[config.mk]
export PLATFORM = asap7
export DESIGN_NAME = adder_op_driver
export DESIGN_NICKNAME = d
export VERILOG_FILES = /design/src/rtl/adder_op_driver.sv
export SDC_FILE = /design/constraint.sdc
export NUM_CORES = 1
export LEC_CHECK = 0
export BUFFER_PORTS_ARGS = -buffer_cell BUFx2_ASAP7_75t_R
export CORE_MARGIN = 1
export CORE_UTILIZATION = 53
export CORNER = WC
export DETAILED_ROUTE_END_ITERATION = 10
export PLACE_DENSITY = 0.81
export SLEW_MARGIN = 15
export SYNTH_ARGS = -nofsm -noshare
export SYNTH_HDL_FRONTEND = slang
export SYNTH_SLANG_ARGS = --single-unit
[constraint.sdc]
# times in ps, capacitances in fF
create_clock -name clk -period 600 [get_ports clk]
set_clock_uncertainty 20 [all_clocks]
set_input_delay 90 -clock clk [delete_from_list [all_inputs] [get_ports clk]]
set_output_delay 90 -clock clk [all_outputs]
set_load 2 [all_outputs]
[src/rtl/adder_op_driver.sv]
`default_nettype none
// ============================================================================
// Module  : adder_op_driver
// Brief   : Operand-pair initiator for the half-rate adder responder. Drives
//           NUM_OPS operand pairs, holds each for SETTLE cycles, then checks
//           the returned sum and keeps saturating pass/fail counts.
//           Optional feature macro: ADDER_DRV_LFSR_EN (LFSR operand source).
// Revision: 1.0 - initial release
// ============================================================================
module adder_op_driver #(
    parameter int OP_W    = 7,
    parameter int NUM_OPS = 16,
    parameter int SETTLE  = 4,
    parameter int CNT_W   = 8,
    localparam int IDX_W  = (NUM_OPS > 1) ? $clog2(NUM_OPS) : 1
) (
    input  logic              clk,
    input  logic              rst,
    input  logic              start,
    input  logic [2*OP_W-1:0] seed,
    output logic [OP_W-1:0]   op_a,
    output logic [OP_W-1:0]   op_b,
    output logic              op_valid,
    input  logic [OP_W:0]     result_in,
    output logic              busy,
    output logic              done,
    output logic [CNT_W-1:0]  pass_cnt,
    output logic [CNT_W-1:0]  fail_cnt,
    output logic              first_fail_valid,
    output logic [IDX_W-1:0]  first_fail_idx
);

    localparam int c_WAIT_W = (SETTLE > 1) ? $clog2(SETTLE) : 1;
    localparam logic [c_WAIT_W-1:0] c_WAIT_INIT = c_WAIT_W'(SETTLE - 1);
    localparam logic [IDX_W-1:0]    c_LAST_IDX  = IDX_W'(NUM_OPS - 1);

    localparam logic [1:0] c_IDLE  = 2'd0;
    localparam logic [1:0] c_WAIT  = 2'd1;
    localparam logic [1:0] c_CHECK = 2'd2;

    logic [1:0]          r_state;
    logic [1:0]          w_state_nxt;
    logic [c_WAIT_W-1:0] r_wait;
    logic [IDX_W-1:0]    r_idx;
    logic [IDX_W-1:0]    w_nxt_idx;
    logic [OP_W-1:0]     r_op_a;
    logic [OP_W-1:0]     r_op_b;
    logic [OP_W-1:0]     w_nxt_a;
    logic [OP_W-1:0]     w_nxt_b;
    logic [OP_W:0]       w_exp;
    logic                w_match;
    logic                w_last;
    logic                r_done;
    logic [CNT_W-1:0]    r_pass;
    logic [CNT_W-1:0]    r_fail;
    logic                r_ff_valid;
    logic [IDX_W-1:0]    r_ff_idx;

    assign w_last    = (r_idx == c_LAST_IDX);
    assign w_nxt_idx = (r_state == c_IDLE) ? '0 : r_idx + 1'b1;
    assign w_exp     = {1'b0, r_op_a} + {1'b0, r_op_b};
    assign w_match   = (result_in == w_exp);

`ifdef ADDER_DRV_LFSR_EN
    // 14-bit Fibonacci LFSR, taps 14,5,3,1; a zero seed would lock it up.
    logic [2*OP_W-1:0] r_lfsr;
    logic [2*OP_W-1:0] w_lfsr_seed;
    logic [2*OP_W-1:0] w_lfsr_step;
    logic [2*OP_W-1:0] w_lfsr_load;

    assign w_lfsr_seed = (seed == '0) ? {{(2*OP_W-1){1'b0}}, 1'b1} : seed;
    assign w_lfsr_step = {r_lfsr[2*OP_W-2:0],
                          r_lfsr[2*OP_W-1] ^ r_lfsr[4] ^ r_lfsr[2] ^ r_lfsr[0]};
    assign w_lfsr_load = (r_state == c_IDLE) ? w_lfsr_seed : w_lfsr_step;
    assign w_nxt_a     = w_lfsr_load[2*OP_W-1:OP_W];
    assign w_nxt_b     = w_lfsr_load[OP_W-1:0];

    always_ff @(posedge clk or posedge rst) begin
        if (rst) begin
            r_lfsr <= '0;
        end else if ((r_state == c_IDLE && start) || r_state == c_CHECK) begin
            r_lfsr <= w_lfsr_load;
        end
    end
`else
    logic w_unused_seed;

    assign w_unused_seed = ^seed;
    assign w_nxt_a       = OP_W'(w_nxt_idx);
    assign w_nxt_b       = {w_nxt_a[OP_W-2:0], w_nxt_a[OP_W-1]};
`endif

    always_comb begin
        w_state_nxt = r_state;
        case (r_state)
            c_IDLE:  if (start) w_state_nxt = c_WAIT;
            c_WAIT:  if (r_wait == '0) w_state_nxt = c_CHECK;
            c_CHECK: w_state_nxt = w_last ? c_IDLE : c_WAIT;
            default: w_state_nxt = c_IDLE;
        endcase
    end

    always_ff @(posedge clk or posedge rst) begin
        if (rst) begin
            r_state <= c_IDLE;
        end else begin
            r_state <= w_state_nxt;
        end
    end

    always_ff @(posedge clk or posedge rst) begin
        if (rst) begin
            r_wait     <= '0;
            r_idx      <= '0;
            r_op_a     <= '0;
            r_op_b     <= '0;
            r_done     <= 1'b0;
            r_pass     <= '0;
            r_fail     <= '0;
            r_ff_valid <= 1'b0;
            r_ff_idx   <= '0;
        end else begin
            case (r_state)
                c_IDLE: begin
                    if (start) begin
                        r_pass     <= '0;
                        r_fail     <= '0;
                        r_done     <= 1'b0;
                        r_ff_valid <= 1'b0;
                        r_ff_idx   <= '0;
                        r_idx      <= w_nxt_idx;
                        r_op_a     <= w_nxt_a;
                        r_op_b     <= w_nxt_b;
                        r_wait     <= c_WAIT_INIT;
                    end
                end
                c_WAIT: begin
                    if (r_wait != '0) r_wait <= r_wait - 1'b1;
                end
                c_CHECK: begin
                    if (w_match) begin
                        if (~&r_pass) r_pass <= r_pass + 1'b1;
                    end else begin
                        if (~&r_fail) r_fail <= r_fail + 1'b1;
                        if (!r_ff_valid) begin
                            r_ff_valid <= 1'b1;
                            r_ff_idx   <= r_idx;
                        end
                    end
                    if (w_last) begin
                        r_done <= 1'b1;
                    end else begin
                        r_idx  <= w_nxt_idx;
                        r_op_a <= w_nxt_a;
                        r_op_b <= w_nxt_b;
                        r_wait <= c_WAIT_INIT;
                    end
                end
                default: ;
            endcase
        end
    end

    assign busy             = (r_state != c_IDLE);
    assign op_valid         = busy;
    assign op_a             = r_op_a;
    assign op_b             = r_op_b;
    assign done             = r_done;
    assign pass_cnt         = r_pass;
    assign fail_cnt         = r_fail;
    assign first_fail_valid = r_ff_valid;
    assign first_fail_idx   = r_ff_idx;

endmodule
`default_nettype wire

# ---- After elaboration in Yosys (flattened, before gate mapping)
# Index checks and enable logic that the tools add are counted.
dict set report word_totals {
  in_bits 25
  register_bits 44
  elab_cells 79
  output_inout_bits 38
}
dict set report op_classes {
  n_addsub 5
  muxes 34
  n_reduce_logical 16
  eq_ne 14
}
# operator count
set ops {}
lappend ops {{two-way mux 8 bit} 5}
lappend ops {{case mux 8 bit (2 select lines)} 2}
lappend ops {{two-way mux 7 bit} 4}
lappend ops {{case mux 7 bit (2 select lines)} 2}
lappend ops {{two-way mux 4 bit} 6}
lappend ops {{inequality test 2 bit (second input constant)} 10}
lappend ops {{adder 8 x 1 -> 8 bit (second input constant)} 2}
lappend ops {{case mux 4 bit (2 select lines)} 2}
lappend ops {{AND reduction 4 bit} 4}
lappend ops {{AND reduction 8 bit} 2}
lappend ops {{case mux 2 bit (3 select lines)} 2}
lappend ops {{two-way mux 2 bit} 5}
lappend ops {{AND reduction 3 bit} 3}
lappend ops {{adder 7 x 7 -> 8 bit} 1}
lappend ops {{equality test 8 bit} 1}
lappend ops {{nonzero test 2 bit} 3}
lappend ops {{adder 4 x 1 -> 4 bit (second input constant)} 1}
lappend ops {{equality test 4 bit (second input constant)} 1}
lappend ops {{logical NOT 2 bit} 2}
lappend ops {{two-way mux 1 bit} 4}
lappend ops {{case mux 1 bit (2 select lines)} 2}
lappend ops {{nonzero test 3 bit} 1}
lappend ops {{equality test 2 x 1 -> 1 bit (second input constant)} 1}
lappend ops {{equality test 2 bit (second input constant)} 1}
lappend ops {{other kinds (2)} 2}

# ---- Depth between registers and ports, before layout
# Gate-level depths: netlist of run 1.
dict set report depth {
  ltp_word 4
  depth_mapped 9
  depth_no_buf 7
}

# ---- Worst setup path after synthesis of run 1
# OpenSTA, ideal clock, no wires.
dict set report synth_path {
  path_type {flip-flop to flip-flop}
  startpoint {reg r_op_a[1] (netlist: op_a[1])}
  endpoint {reg r_pass[7] (netlist: pass_cnt[7])}
  stages_incl_launch_ff 9
  path_slack_ps 42.4
  arrival_time_ps 499.4
  t_required_ps 541.8
  synth_period_minus_slack_ps 557.6
  n_path_buf 1
  setup_time_ps 38.2
  path_cell_list {DFFASRHQNx1 > BUFx6f > OR2x2 > AO21x1 > XNOR2x1 > OR5x1 > OR4x1 > OR5x1 > AOI21x1}
}
dict set report synth_between {
  elab_chain_cells 4
}
# item line_no
set synth_lines {}
lappend synth_lines {{start: declaration} 46} ;# logic [OP_W-1:0] r_op_a;
lappend synth_lines {{start signal: assignment} 132} ;# r_op_a <= w_nxt_a;
lappend synth_lines {{start signal: assignment} 154} ;# r_op_a <= w_nxt_a;
lappend synth_lines {{adder 7 x 7 -> 8 bit} 61} ;# assign w_exp = {1'b0, r_op_a} + {1'b0, r_op_b};
lappend synth_lines {{equality test 8 bit} 62} ;# assign w_match = (result_in == w_exp);
lappend synth_lines {{inequality test 2 bit (no line)} --}
lappend synth_lines {{AND reduction 4 bit (no line)} --}
lappend synth_lines {{end signal: assignment} 142} ;# if (~&r_pass) r_pass <= r_pass + 1'b1;
lappend synth_lines {{end: declaration} 54} ;# logic [CNT_W-1:0] r_pass;
# No other way between the ends.
# A chain may end at the register's enable or synchronous reset.

# ---- Final worst setup path of run 1
dict set report layout_path {
  startpoint {reg r_op_a[1] (netlist: op_a[1])}
  endpoint {reg r_pass[0] (netlist: pass_cnt[0])}
}
# Same word-level chain as after synthesis.

==> results of run 1 <==
metal layers:
| metal | GRT usage | share of wire | vias up |
|---|---|---|---|
| M4 | 0.0300 | 0.11 | 36 |
| M3 | 0.149 | 0.50 | 143 |
| M6 | 0 | 0 | 0 |
| M2 | 0.157 | 0.34 | 1147 |
| M1 | - | - | 853 |
| M7 | 0 | 0 | - |
| M5 | 0.0269 | 0.045 | 0 |
cell type report:
cell class | instances | area (um^2)
clock buffer | 8 | 0.816
fill | 290 | 16.7
inverter | 36 | 1.63
multi-input combinational | 136 | 13.6
sequential | 30 | 11.4
tap | 52 | 1.52
tie | 36 | 1.57
timing repair buffer | 49 | 3.57
synth_stat cells, drive strengths merged, types with 3 or more instances:
cell       number  share of area
INV            36          0.057
AO21           25          0.077
OR2             5          0.015
OA21            9          0.032
DFFASRHQN      30           0.40
AND2            9          0.028
XNOR2           4          0.024
OR4             7          0.025
OR3            16          0.049
AND4            4          0.014
NOR2            8          0.025
OAI21           9          0.037
OA211           3          0.012
AOI21           3          0.012
AO32            5          0.021
NAND2          12          0.037
OR5             8          0.033
BUF            21          0.059
AND3            5          0.015
power by group:
part           switching [uW]  leakage, uW  internal, uW
Clock                    15.2       0.0132          17.7
Combinational            52.2        0.293          42.6
Sequential               13.7       0.0591          47.8
Total                    81.1        0.365           108
metrics by stage:
| stage | cells | util | cell area [um^2] | power, uW | hold WS [ps] |
|---|---|---|---|---|---|
| after floorplan | 259 | - | 29.8 | 141 | 67.7 |
| after global placement | 339 | 0.655 | 33.3 | 157 | 71.4 |
| after detailed placement | 339 | 0.655 | 33.3 | 158 | 72.3 |
| after CTS | 347 | 0.671 | 34.1 | 191 | 35.8 |
| after global routing | 347 | 0.671 | 34.1 | 198 | 35.4 |
| final | 347 | 0.671 | 34.1 | 190 | 33.9 |
worst max-delay path, cell delays in order (launching register included):
cell and delay, ps:
DFFASRHQNx1 128, BUFx2 60, NOR2x1 31, NAND2x1 20, OA21x2 36, AO32x1 64
OR5x1 106, AO32x1 64, AND2x2 34
worst max path at each step:
stage          startpoint          end  slack [ps]
2_1_floorplan     op_a[1]  pass_cnt[7]          42
3_3_place_gp      op_a[1]  pass_cnt[2]          38
3_5_place_dp      op_a[1]  pass_cnt[2]          31
4_1_cts           op_a[1]  pass_cnt[2]          30
5_1_grt           op_a[1]  pass_cnt[2]          12
6_report          op_a[1]  pass_cnt[0]          30
layout by cell type (no fill, tap or decap):
master,instances
NAND2x1,12
TIELOx1,6
INVx1,33
BUFx8,1
AO32x1,5
BUFx2,55
XNOR2x1,2
AO221x1,1
OA211x2,3
AOI21x1,3
AND2x2,9
OR3x1,16
AO21x1,25
OR4x1,7
DFFASRHQNx1,30
OR2x2,5
OAI22x1,1
INVx2,2
INVx3,1
NOR2x1,8
AND4x1,4
AND3x1,5
NOR3x1,1
TIEHIx1,30
XNOR2x2,2
OAI21x1,9
OR5x1,8
OA21x2,9
BUFx10,1
XOR2x2,1
state kept, by name (all words and copies together), names as in the netlist:
signal and count:
first_fail_idx 4, pass_cnt 8, fail_cnt 8, done 1, r_wait 2, r_state 2, op_a 4, first_fail_valid 1
cell families (layout without fill, tap and decap cells):
logic type / after synthesis / after routing / share of synthesized area
flip-flops: 30 / 30 / 0.401
buffers and inverters: 57 / 93 / 0.116
other: 2 / 36 / 0.00309
XOR/XNOR: 5 / 5 / 0.0293
AND/OR/NAND/NOR: 75 / 75 / 0.248
AO/OA/AOI/OAI: 56 / 56 / 0.202
==> results by group, run 1 <==
Setup path
  – Startpoint Class: flop
  – Critical path arrival: ~620 ps
  – Crit end category: flop
  – Reg2Reg Setup Slack: ~30 ps
  – Reg2reg end: pass_cnt[0]
  – R2R Path Start: op_a[1]
  – R2R depth: 8
  – Critical Path RT: roughly 650 ps
  – Critical Path Fanout Max: 6
  – Critical path class: reg2reg

Clocking
  – Cts repair resizes: 0
  – CTS tree: done
  – Reg clk slew, reported paths: ~46 ps
  – Post-CTS setup buffer count: 0
  – Clock Path Buffers: 2
  – H-tree Lvls: 2
  – Clock Sinks: 30
  – CTS hold repair buffers: 0
  – Clock latency on the worst-skew pair: between 70 and 80 ps
  – CTS root buf: BUFx2
  – Num CTS Buffers: 5

Floorplanning
  – Die height: between 9 and 10 um
  – Core area: around 50 um^2
  – Die area: just under 90 um^2
  – Initial Util: 0.558
  – Std cell rows: 26
  – Die W: 9.31 um
  – Ports: 63

Yosys
  – Seq/Total Area, Yosys: 0.401
  – Asr flop ratio synth: 1.00
  – Cell area after synthesis: around 28 um^2
  – Synth cell types: 31
  – Avg Inst Size Synth: roughly 0.13 um^2
  – #FFs+latches synth: 30
  – Ys Warns: 1
  – Post-Syn Instances: ~230
  – Ys flop type: DFFASRHQNx1

Job
  – MaxCap Viol Count: 0

Final layout
  – Area Overhead vs Synth: 20.3%
  – Final nets: ~320
  – ANT cells: 0
  – Share of layout cells above drive strength 1: 0.302

Route
  – M3 Wirelength: ~250 um
  – DRC viols: 0
  – Final wirelength: 511 um
  – Vias: between 2000 and 2500
  – Avg Vias per Cell: approximately 6.3
  – DR WL M4: between 50 and 60 um
  – DRT M2 WL: between 150 and 200 um
  – DRT iter0 DRCs: 29
  – WL per Instance: roughly 1.5 um
  – Post-DRT Antenna Nets: 0
  – Drt first pass iters: 2

STA
  – Final hold violations: 0
  – RSZ-0062 raised after global routing: false
  – Worst-Margin Slew: approximately 190 ps
  – Post-layout minimum cycle time: roughly 570 ps
  – Highest clock rate: 1750 MHz
  – Fin crit share: 0.950
  – Slew margin rel.: 0.392
  – Setup slack after layout: 29.9 ps
  – Slew Limit Fails: 0
  – Post-Route Setup TNS: 0 ps
  – Setup violators final: 0

Placed design
  – DP Worst Slack: 31.2 ps
  – GP Congestion: approximately 0.55
  – I/O Buffers: 42
  – Post-DP HPWL: between 400 and 500 um

Power and ir drop
  – PwrDens: approximately 5600 nW/um^2
  – Leakage: about 0.37 uW
  – VDD IR max: roughly 0.0016 V

Run status
  – Status: finished, final reports clean

GRT
  – Gr usage total: 0.0744
  – Largest net degree at the start of global routing: 31
  – Vias in the first global route: roughly 2000
  – First-pass GRT wire length: between 800 and 900 um
  – Grt ovf: 0

Min path
  – Hold crit path type: in2async
(Power assumes the default switching activity.)
==> inputs of run 2 (changes only) <==
--- a/config.mk
+++ b/config.mk
@@ -5,12 +5,13 @@
 export SDC_FILE = /design/constraint.sdc
 export NUM_CORES = 1
 export LEC_CHECK = 0
+export ABC_AREA = 1
 export BUFFER_PORTS_ARGS = -buffer_cell BUFx2_ASAP7_75t_R
 export CORE_MARGIN = 1
-export CORE_UTILIZATION = 53
+export CORE_UTILIZATION = 55
 export CORNER = WC
 export DETAILED_ROUTE_END_ITERATION = 10
-export PLACE_DENSITY = 0.81
+export PLACE_DENSITY = 0.82
 export SLEW_MARGIN = 15
 export SYNTH_ARGS = -nofsm -noshare
 export SYNTH_HDL_FRONTEND = slang
==> run 2 against run 1 <==
Setup slack improved by 5.5 ps. Total power rose by 1.8%. Highest routed layer unchanged. Via count rose by 7.7%. Largest power group unchanged. Area after synthesis grew 21%.
==> results by group, run 2 <==
Power and ir drop
  – Total internal power: around 94 uW
  – PwrDens: slightly below 5000 nW/um^2
  – Leakage: between 0.4 and 0.5 uW
  – Switch share: 0.512
  – VDD IR max: ~0.0016 V
  – Comb pwr share: 0.611
  – Clk pwr share: 0.132
  – Sw power: slightly below 100 uW
  – Power share of the sequential group: 0.257

Floorplanning
  – Initial Util: 0.581
  – Ports: 63
  – Die height: between 9 and 10 um
  – Std cell rows: 28
  – Die W: a little under 10 um
  – Die area: between 90 and 100 um^2
  – Core area: between 50 and 60 um^2

Yosys
  – Synth cell types: 33
  – #FFs+latches synth: 30
  – Cell accounting for the most synthesized area: DFFASRHQNx1
  – Asr flop ratio synth: 1.00
  – Seq/Total Area, Yosys: 0.331
  – Avg Inst Size Synth: 0.121 um^2
  – Top cells by count, synth: NAND2x1, INVx1, DFFASRHQNx1
  – Yosys top cell area share: 0.331
  – Post-Syn Instances: ~280
  – Ys Warns: 1
  – Ys flop type: DFFASRHQNx1
  – Cell area after synthesis: around 34 um^2
  – Synth area leaders: DFFASRHQNx1, NAND2x1, OAI21x1
  – Most frequent cell after synthesis: NAND2x1

Clocking
  – Clock Path Buffers: 2
  – CTS hold repair buffers: 0
  – Reg clk slew, reported paths: 44 ps
  – CTS tree: done
  – Num CTS Buffers: 5
  – Clock Sinks: 30
  – Post-CTS setup buffer count: 0
  – CTS root buf: BUFx2
  – Clock latency on the worst-skew pair: 73 ps
  – H-tree Lvls: 2
  – Cts repair resizes: 0

Route
  – DRT M2 WL: around 210 um
  – DR WL M4: roughly 47 um
  – Final wirelength: approximately 570 um
  – WL per Instance: around 1.4 um
  – DRT iter0 DRCs: 26
  – Avg Vias per Cell: 5.74
  – DRC viols: 0
  – Vias: 2347
  – M3 Wirelength: 278 um
  – Post-DRT Antenna Nets: 0
  – Drt first pass iters: 3

Final layout
  – Post-route cell area: 39.7 um^2
  – ANT cells: 0
  – Number of fillers in the final layout: 351
  – Final Util: 0.671
  – Area Overhead vs Synth: 15.5%
  – Share of layout cells above drive strength 1: 0.246
  – Most common cell after layout, fill and taps aside: NAND2x1
  – Most frequent cells in the layout: NAND2x1, BUFx2, INVx1
  – Final nets: between 300 and 400

Setup path
  – Worst Path Buf+Inv: 1
  – Critical path's most frequent cell: OAI21x1
  – Sequence of cells on the critical path: OAI21x1, INVx1, OAI21x1, AOI21x1, OAI21x1, NOR2x1, AOI21x1, NAND2x1, OAI21x1
  – Critical path class: reg2reg
  – Critical Path RT: approximately 620 ps
  – Slowest stage cell, crit path: DFFASRHQNx1
  – Critical Path Fanout Max: 9
  – Startpoint Class: flop
  – Critical path arrival: slightly below 600 ps
  – Crit end category: flop
  – CP delay by family, top: compound AO/OA/AOI/OAI gates
  – Crit-path max cell delay: 161 ps

Run status
  – Status: finished, final reports clean

STA
  – Setup violators final: 0
  – Highest clock rate: ~1800 MHz
  – Final hold violations: 0
  – RSZ-0062 raised after global routing: false
  – Post-Route Setup TNS: 0 ps
  – Fin crit share: 0.941
  – Slew Limit Fails: 0
  – Slew margin rel.: 0.362
  – Worst-Margin Slew: about 200 ps
  – Post-layout minimum cycle time: roughly 560 ps

Placed design
  – Post-DP HPWL: about 460 um
  – DP Area: approximately 39 um^2
  – GP Congestion: a little over 0.5
  – I/O Buffers: 42

GRT
  – Gr usage total: 0.0735
  – Grt ovf: 0
  – Largest net degree at the start of global routing: 31
  – First-pass GRT wire length: 959 um
  – Vias in the first global route: 2223

Min path
  – Hold crit path type: in2async

Job
  – MaxCap Viol Count: 0
[run 2: cell count changes after synthesis, moves of 6 or more]
cell,delta
OR3x1,-15
INVx1,+12
OAI21x1,+15
AO21x1,-15
OR5x1,-8
AND3x1,+9
OR4x1,-6
NAND2x1,+42
AOI21x1,+11
NOR2x1,+17
[run 2: per-layer routing]
layer / up-vias / share of wire / GRT usage
M1: 961 / - / -
M2: 1246 / 0.38 / 0.163
M3: 111 / 0.49 / 0.146
M4: 29 / 0.083 / 0.0269
M5: 0 / 0.044 / 0.0241
M6: 0 / 0 / 0
M7: - / 0 / 0
[run 2: final cells by class]
type | instances | area, um^2 | share of cell area
repair buffers | 47 | 3.43 | 0.0863
multi-input cells | 180 | 18.5 | 0.467
clock buffers | 6 | 0.539 | 0.0136
inverters | 54 | 2.64 | 0.0664
flip-flops and latches | 30 | 11.4 | 0.286
well taps | 56 | 1.63 | 0.0411
tie cells | 36 | 1.57 | 0.0396
[run 2: path summary, 6_finish.rpt]
path                              startpoint                 to  slack [ps]  cells after the start
hold / removal                           rst        fail_cnt[6]          40                      2
setup / recovery                     op_a[0]        pass_cnt[6]          35                      9
min in group clk           first_fail_idx[3]  first_fail_idx[3]          64                      1
max in group asynchronous                rst  first_fail_idx[1]         466                      2
hold reg to reg            first_fail_idx[3]  first_fail_idx[3]          64                      1
setup reg to reg                     op_a[0]        pass_cnt[6]          35                      9
[run 2: cells by family (layout without fill, tap and decap cells)]
kind of cell / count (synthesis) / count (layout) / synth area share
XOR/XNOR: 7 / 7 / 0.0335
AO/OA/AOI/OAI: 57 / 57 / 0.183
buffers and inverters: 71 / 107 / 0.128
AND/OR/NAND/NOR: 116 / 116 / 0.322
other: 2 / 36 / 0.00254
flip-flops: 30 / 30 / 0.331
[run 2: worst reg2reg max path: cells and delay by family (launching register included)]
kind | cells | stage delay (ps)
compound gates | 6 | 253
buf+inv | 1 | 28
flops | 1 | 161
simple gates | 2 | 71
[run 2: through the flow]
step	cells	hold slack [ps]	worst slack, ps	power [uW]
final	409	39.7	35.4	193
after global routing	409	41.4	6.41	201
after CTS	409	40.1	33.3	194
after detailed placement	403	65.7	37.3	169
after global placement	403	64.2	42.0	167
after floorplan	317	59.5	114	157
[run 2: power groups by stage]
stage,clock (uW),combinational [uW],sequential (uW)
final,25.5,118,49.6
after global routing,27.2,124,50.2
after global placement,0,117,50.4
after detailed placement,0,118,50.6
after CTS,25.9,119,49.7
after floorplan,0,109,48.3
==> inputs of run 3 (changes only) <==
--- a/config.mk
+++ b/config.mk
@@ -11,7 +11,7 @@
 export CORE_UTILIZATION = 55
 export CORNER = WC
 export DETAILED_ROUTE_END_ITERATION = 10
-export PLACE_DENSITY = 0.82
+export PLACE_DENSITY = 0.86
 export SLEW_MARGIN = 15
 export SYNTH_ARGS = -nofsm -noshare
 export SYNTH_HDL_FRONTEND = slang
==> run 3 against run 2 <==
Clock power decreased by 8.2%. Cell area about the same. Largest cell class unchanged. Highest routed layer unchanged. Flip-flop and latch count unchanged. Hold slack improved by 3.4 ps. Die area unchanged. Sequential power increased by 0.8%.
==> results by group, run 3 (synthesized netlist as in run 2, its figures left out) <==
Run status
  – Status: finished, final reports clean

Power and ir drop
  – VDD IR max: approximately 0.0015 V
  – Total internal power: slightly above 90 uW
  – Comb pwr share: 0.615
  – Leakage: ~0.42 uW
  – PwrDens: between 4000 and 5000 nW/um^2
  – Sw power: just under 100 uW
  – Power share of the sequential group: 0.262
  – Clk pwr share: 0.123
  – Switch share: 0.516

STA
  – Post-Route Setup TNS: 0 ps
  – Post-layout minimum cycle time: 569 ps
  – Slew margin rel.: 0.351
  – Setup violators final: 0
  – RSZ-0062 raised after global routing: false
  – Final hold violations: 0
  – Setup slack after layout: 30.9 ps
  – Worst-Margin Slew: just over 200 ps
  – Slew Limit Fails: 0
  – Highest clock rate: roughly 1800 MHz
  – Fin crit share: 0.948

Job
  – MaxCap Viol Count: 0

Clocking
  – H-tree Lvls: 2
  – Post-CTS setup buffer count: 0
  – CTS root buf: BUFx2
  – CTS hold repair buffers: 0
  – Num CTS Buffers: 5
  – Clock Path Buffers: 2
  – CTS tree: done
  – Clock Sinks: 30
  – Clock latency on the worst-skew pair: 72 ps
  – Cts repair resizes: 0
  – Reg clk slew, reported paths: around 40 ps

Route
  – DRT iter0 DRCs: 46
  – Vias: between 2000 and 2500
  – Post-DRT Antenna Nets: 0
  – Drt first pass iters: 3
  – Avg Vias per Cell: around 5.9
  – Final wirelength: just under 600 um
  – WL per Instance: around 1.4 um
  – DRC viols: 0

Floorplanning
  – Std cell rows: 28
  – Ports: 63
  – Core area: 59.2 um^2
  – Die W: 9.91 um
  – Initial Util: 0.581
  – Die area: approximately 98 um^2
  – Die height: between 9 and 10 um

Setup path
  – Critical path arrival: between 500 and 600 ps
  – Critical path class: reg2reg
  – Critical Path Fanout Max: 9
  – Crit-path max cell delay: 159 ps
  – Sequence of cells on the critical path: OAI21x1, INVx1, OAI21x1, AOI21x1, OAI21x1, NOR2x1, AOI21x1, NAND2x1, OAI21x1
  – Slowest stage cell, crit path: DFFASRHQNx1
  – Crit end category: flop
  – Critical Path RT: ~620 ps
  – Critical path's most frequent cell: OAI21x1
  – Startpoint Class: flop

Placed design
  – DP Worst Slack: between 30 and 40 ps
  – Post-DP HPWL: around 470 um
  – I/O Buffers: 42
  – GP Congestion: ~0.54

Final layout
  – Final nets: 379
  – Most frequent cells in the layout: NAND2x1, BUFx2, INVx1
  – Share of layout cells above drive strength 1: 0.249
  – Area Overhead vs Synth: 15.4%
  – ANT cells: 0

GRT
  – Vias in the first global route: around 2300
  – Grt ovf: 0
  – Gr usage total: 0.0748
  – Largest net degree at the start of global routing: 31
  – First-pass GRT wire length: roughly 970 um

Min path
  – Hold crit path type: in2async
==> run 3: cell types whose count changed in the layout (fill, tap and decap cells not counted) <==
cell   previous run  this run
BUFx2            52        54
BUFx8             1         0
==> run 3: critical path, delay by kind of cell (launching register included) <==
| kind | cells | cell delay [ps] |
|---|---|---|
| AO/OA/AOI/OAI | 6 | 254 |
| flip-flops | 1 | 159 |
| AND/OR/NAND/NOR | 2 | 70 |
| buffers and inverters | 1 | 27 |
==> run 3: final cells by class <==
cell class,count,area [um^2]
Tap cell,56,1.63
Tie cell,36,1.57
Multi-Input combinational cell,180,18.5
Sequential cell,30,11.4
Clock buffer,7,0.510
Fill cell,350,19.5
Timing Repair Buffer,47,3.43
Inverter,54,2.64
==> run 3: final timing paths <==
path / start / end / slack, ps / cells past startpoint
max in group asynchronous: rst / first_fail_idx[1] / 467 / 2
hold reg to reg: first_fail_idx[3] / first_fail_idx[3] / 63 / 1
setup reg to reg: op_a[0] / pass_cnt[1] / 31 / 9
min in group clk: first_fail_idx[3] / first_fail_idx[3] / 63 / 1
hold / removal: rst / pass_cnt[4] / 43 / 2
setup / recovery: op_a[0] / pass_cnt[1] / 31 / 9
==> run 3: power by group through the flow <==
stage | Clock, uW | Sequential, uW | Combinational (uW)
2_1_floorplan | 0 | 48.3 | 109
4_1_cts | 23.8 | 50.1 | 118
5_1_grt | 25.4 | 50.5 | 123
3_5_place_dp | 0 | 51.1 | 118
6_report | 23.4 | 50.0 | 117
3_3_place_gp | 0 | 50.8 | 116
==> run 3: routing by layer <==
| layer | GRT usage | routed length (um) |
|---|---|---|
| M6 | 0 | 0 |
| M5 | 0.0293 | 32 |
| M2 | 0.156 | 195 |
| M4 | 0.0269 | 54 |
| M7 | 0 | 0 |
| M3 | 0.153 | 293 |
==> run 3: metrics by stage <==
| stage | total power [uW] | std cells | hold slack (ps) | instance area (um^2) | util |
|---|---|---|---|---|---|
| after global routing | 199 | 410 | 40.0 | 39.7 | 0.670 |
| after floorplan | 157 | 317 | 59.5 | 35.9 | - |
| after detailed placement | 169 | 403 | 63.9 | 39.2 | 0.662 |
| after global placement | 167 | 403 | 64.3 | 39.2 | 0.662 |
| final | 191 | 410 | 43.1 | 39.7 | 0.670 |
| after CTS | 192 | 410 | 41.3 | 39.7 | 0.670 |
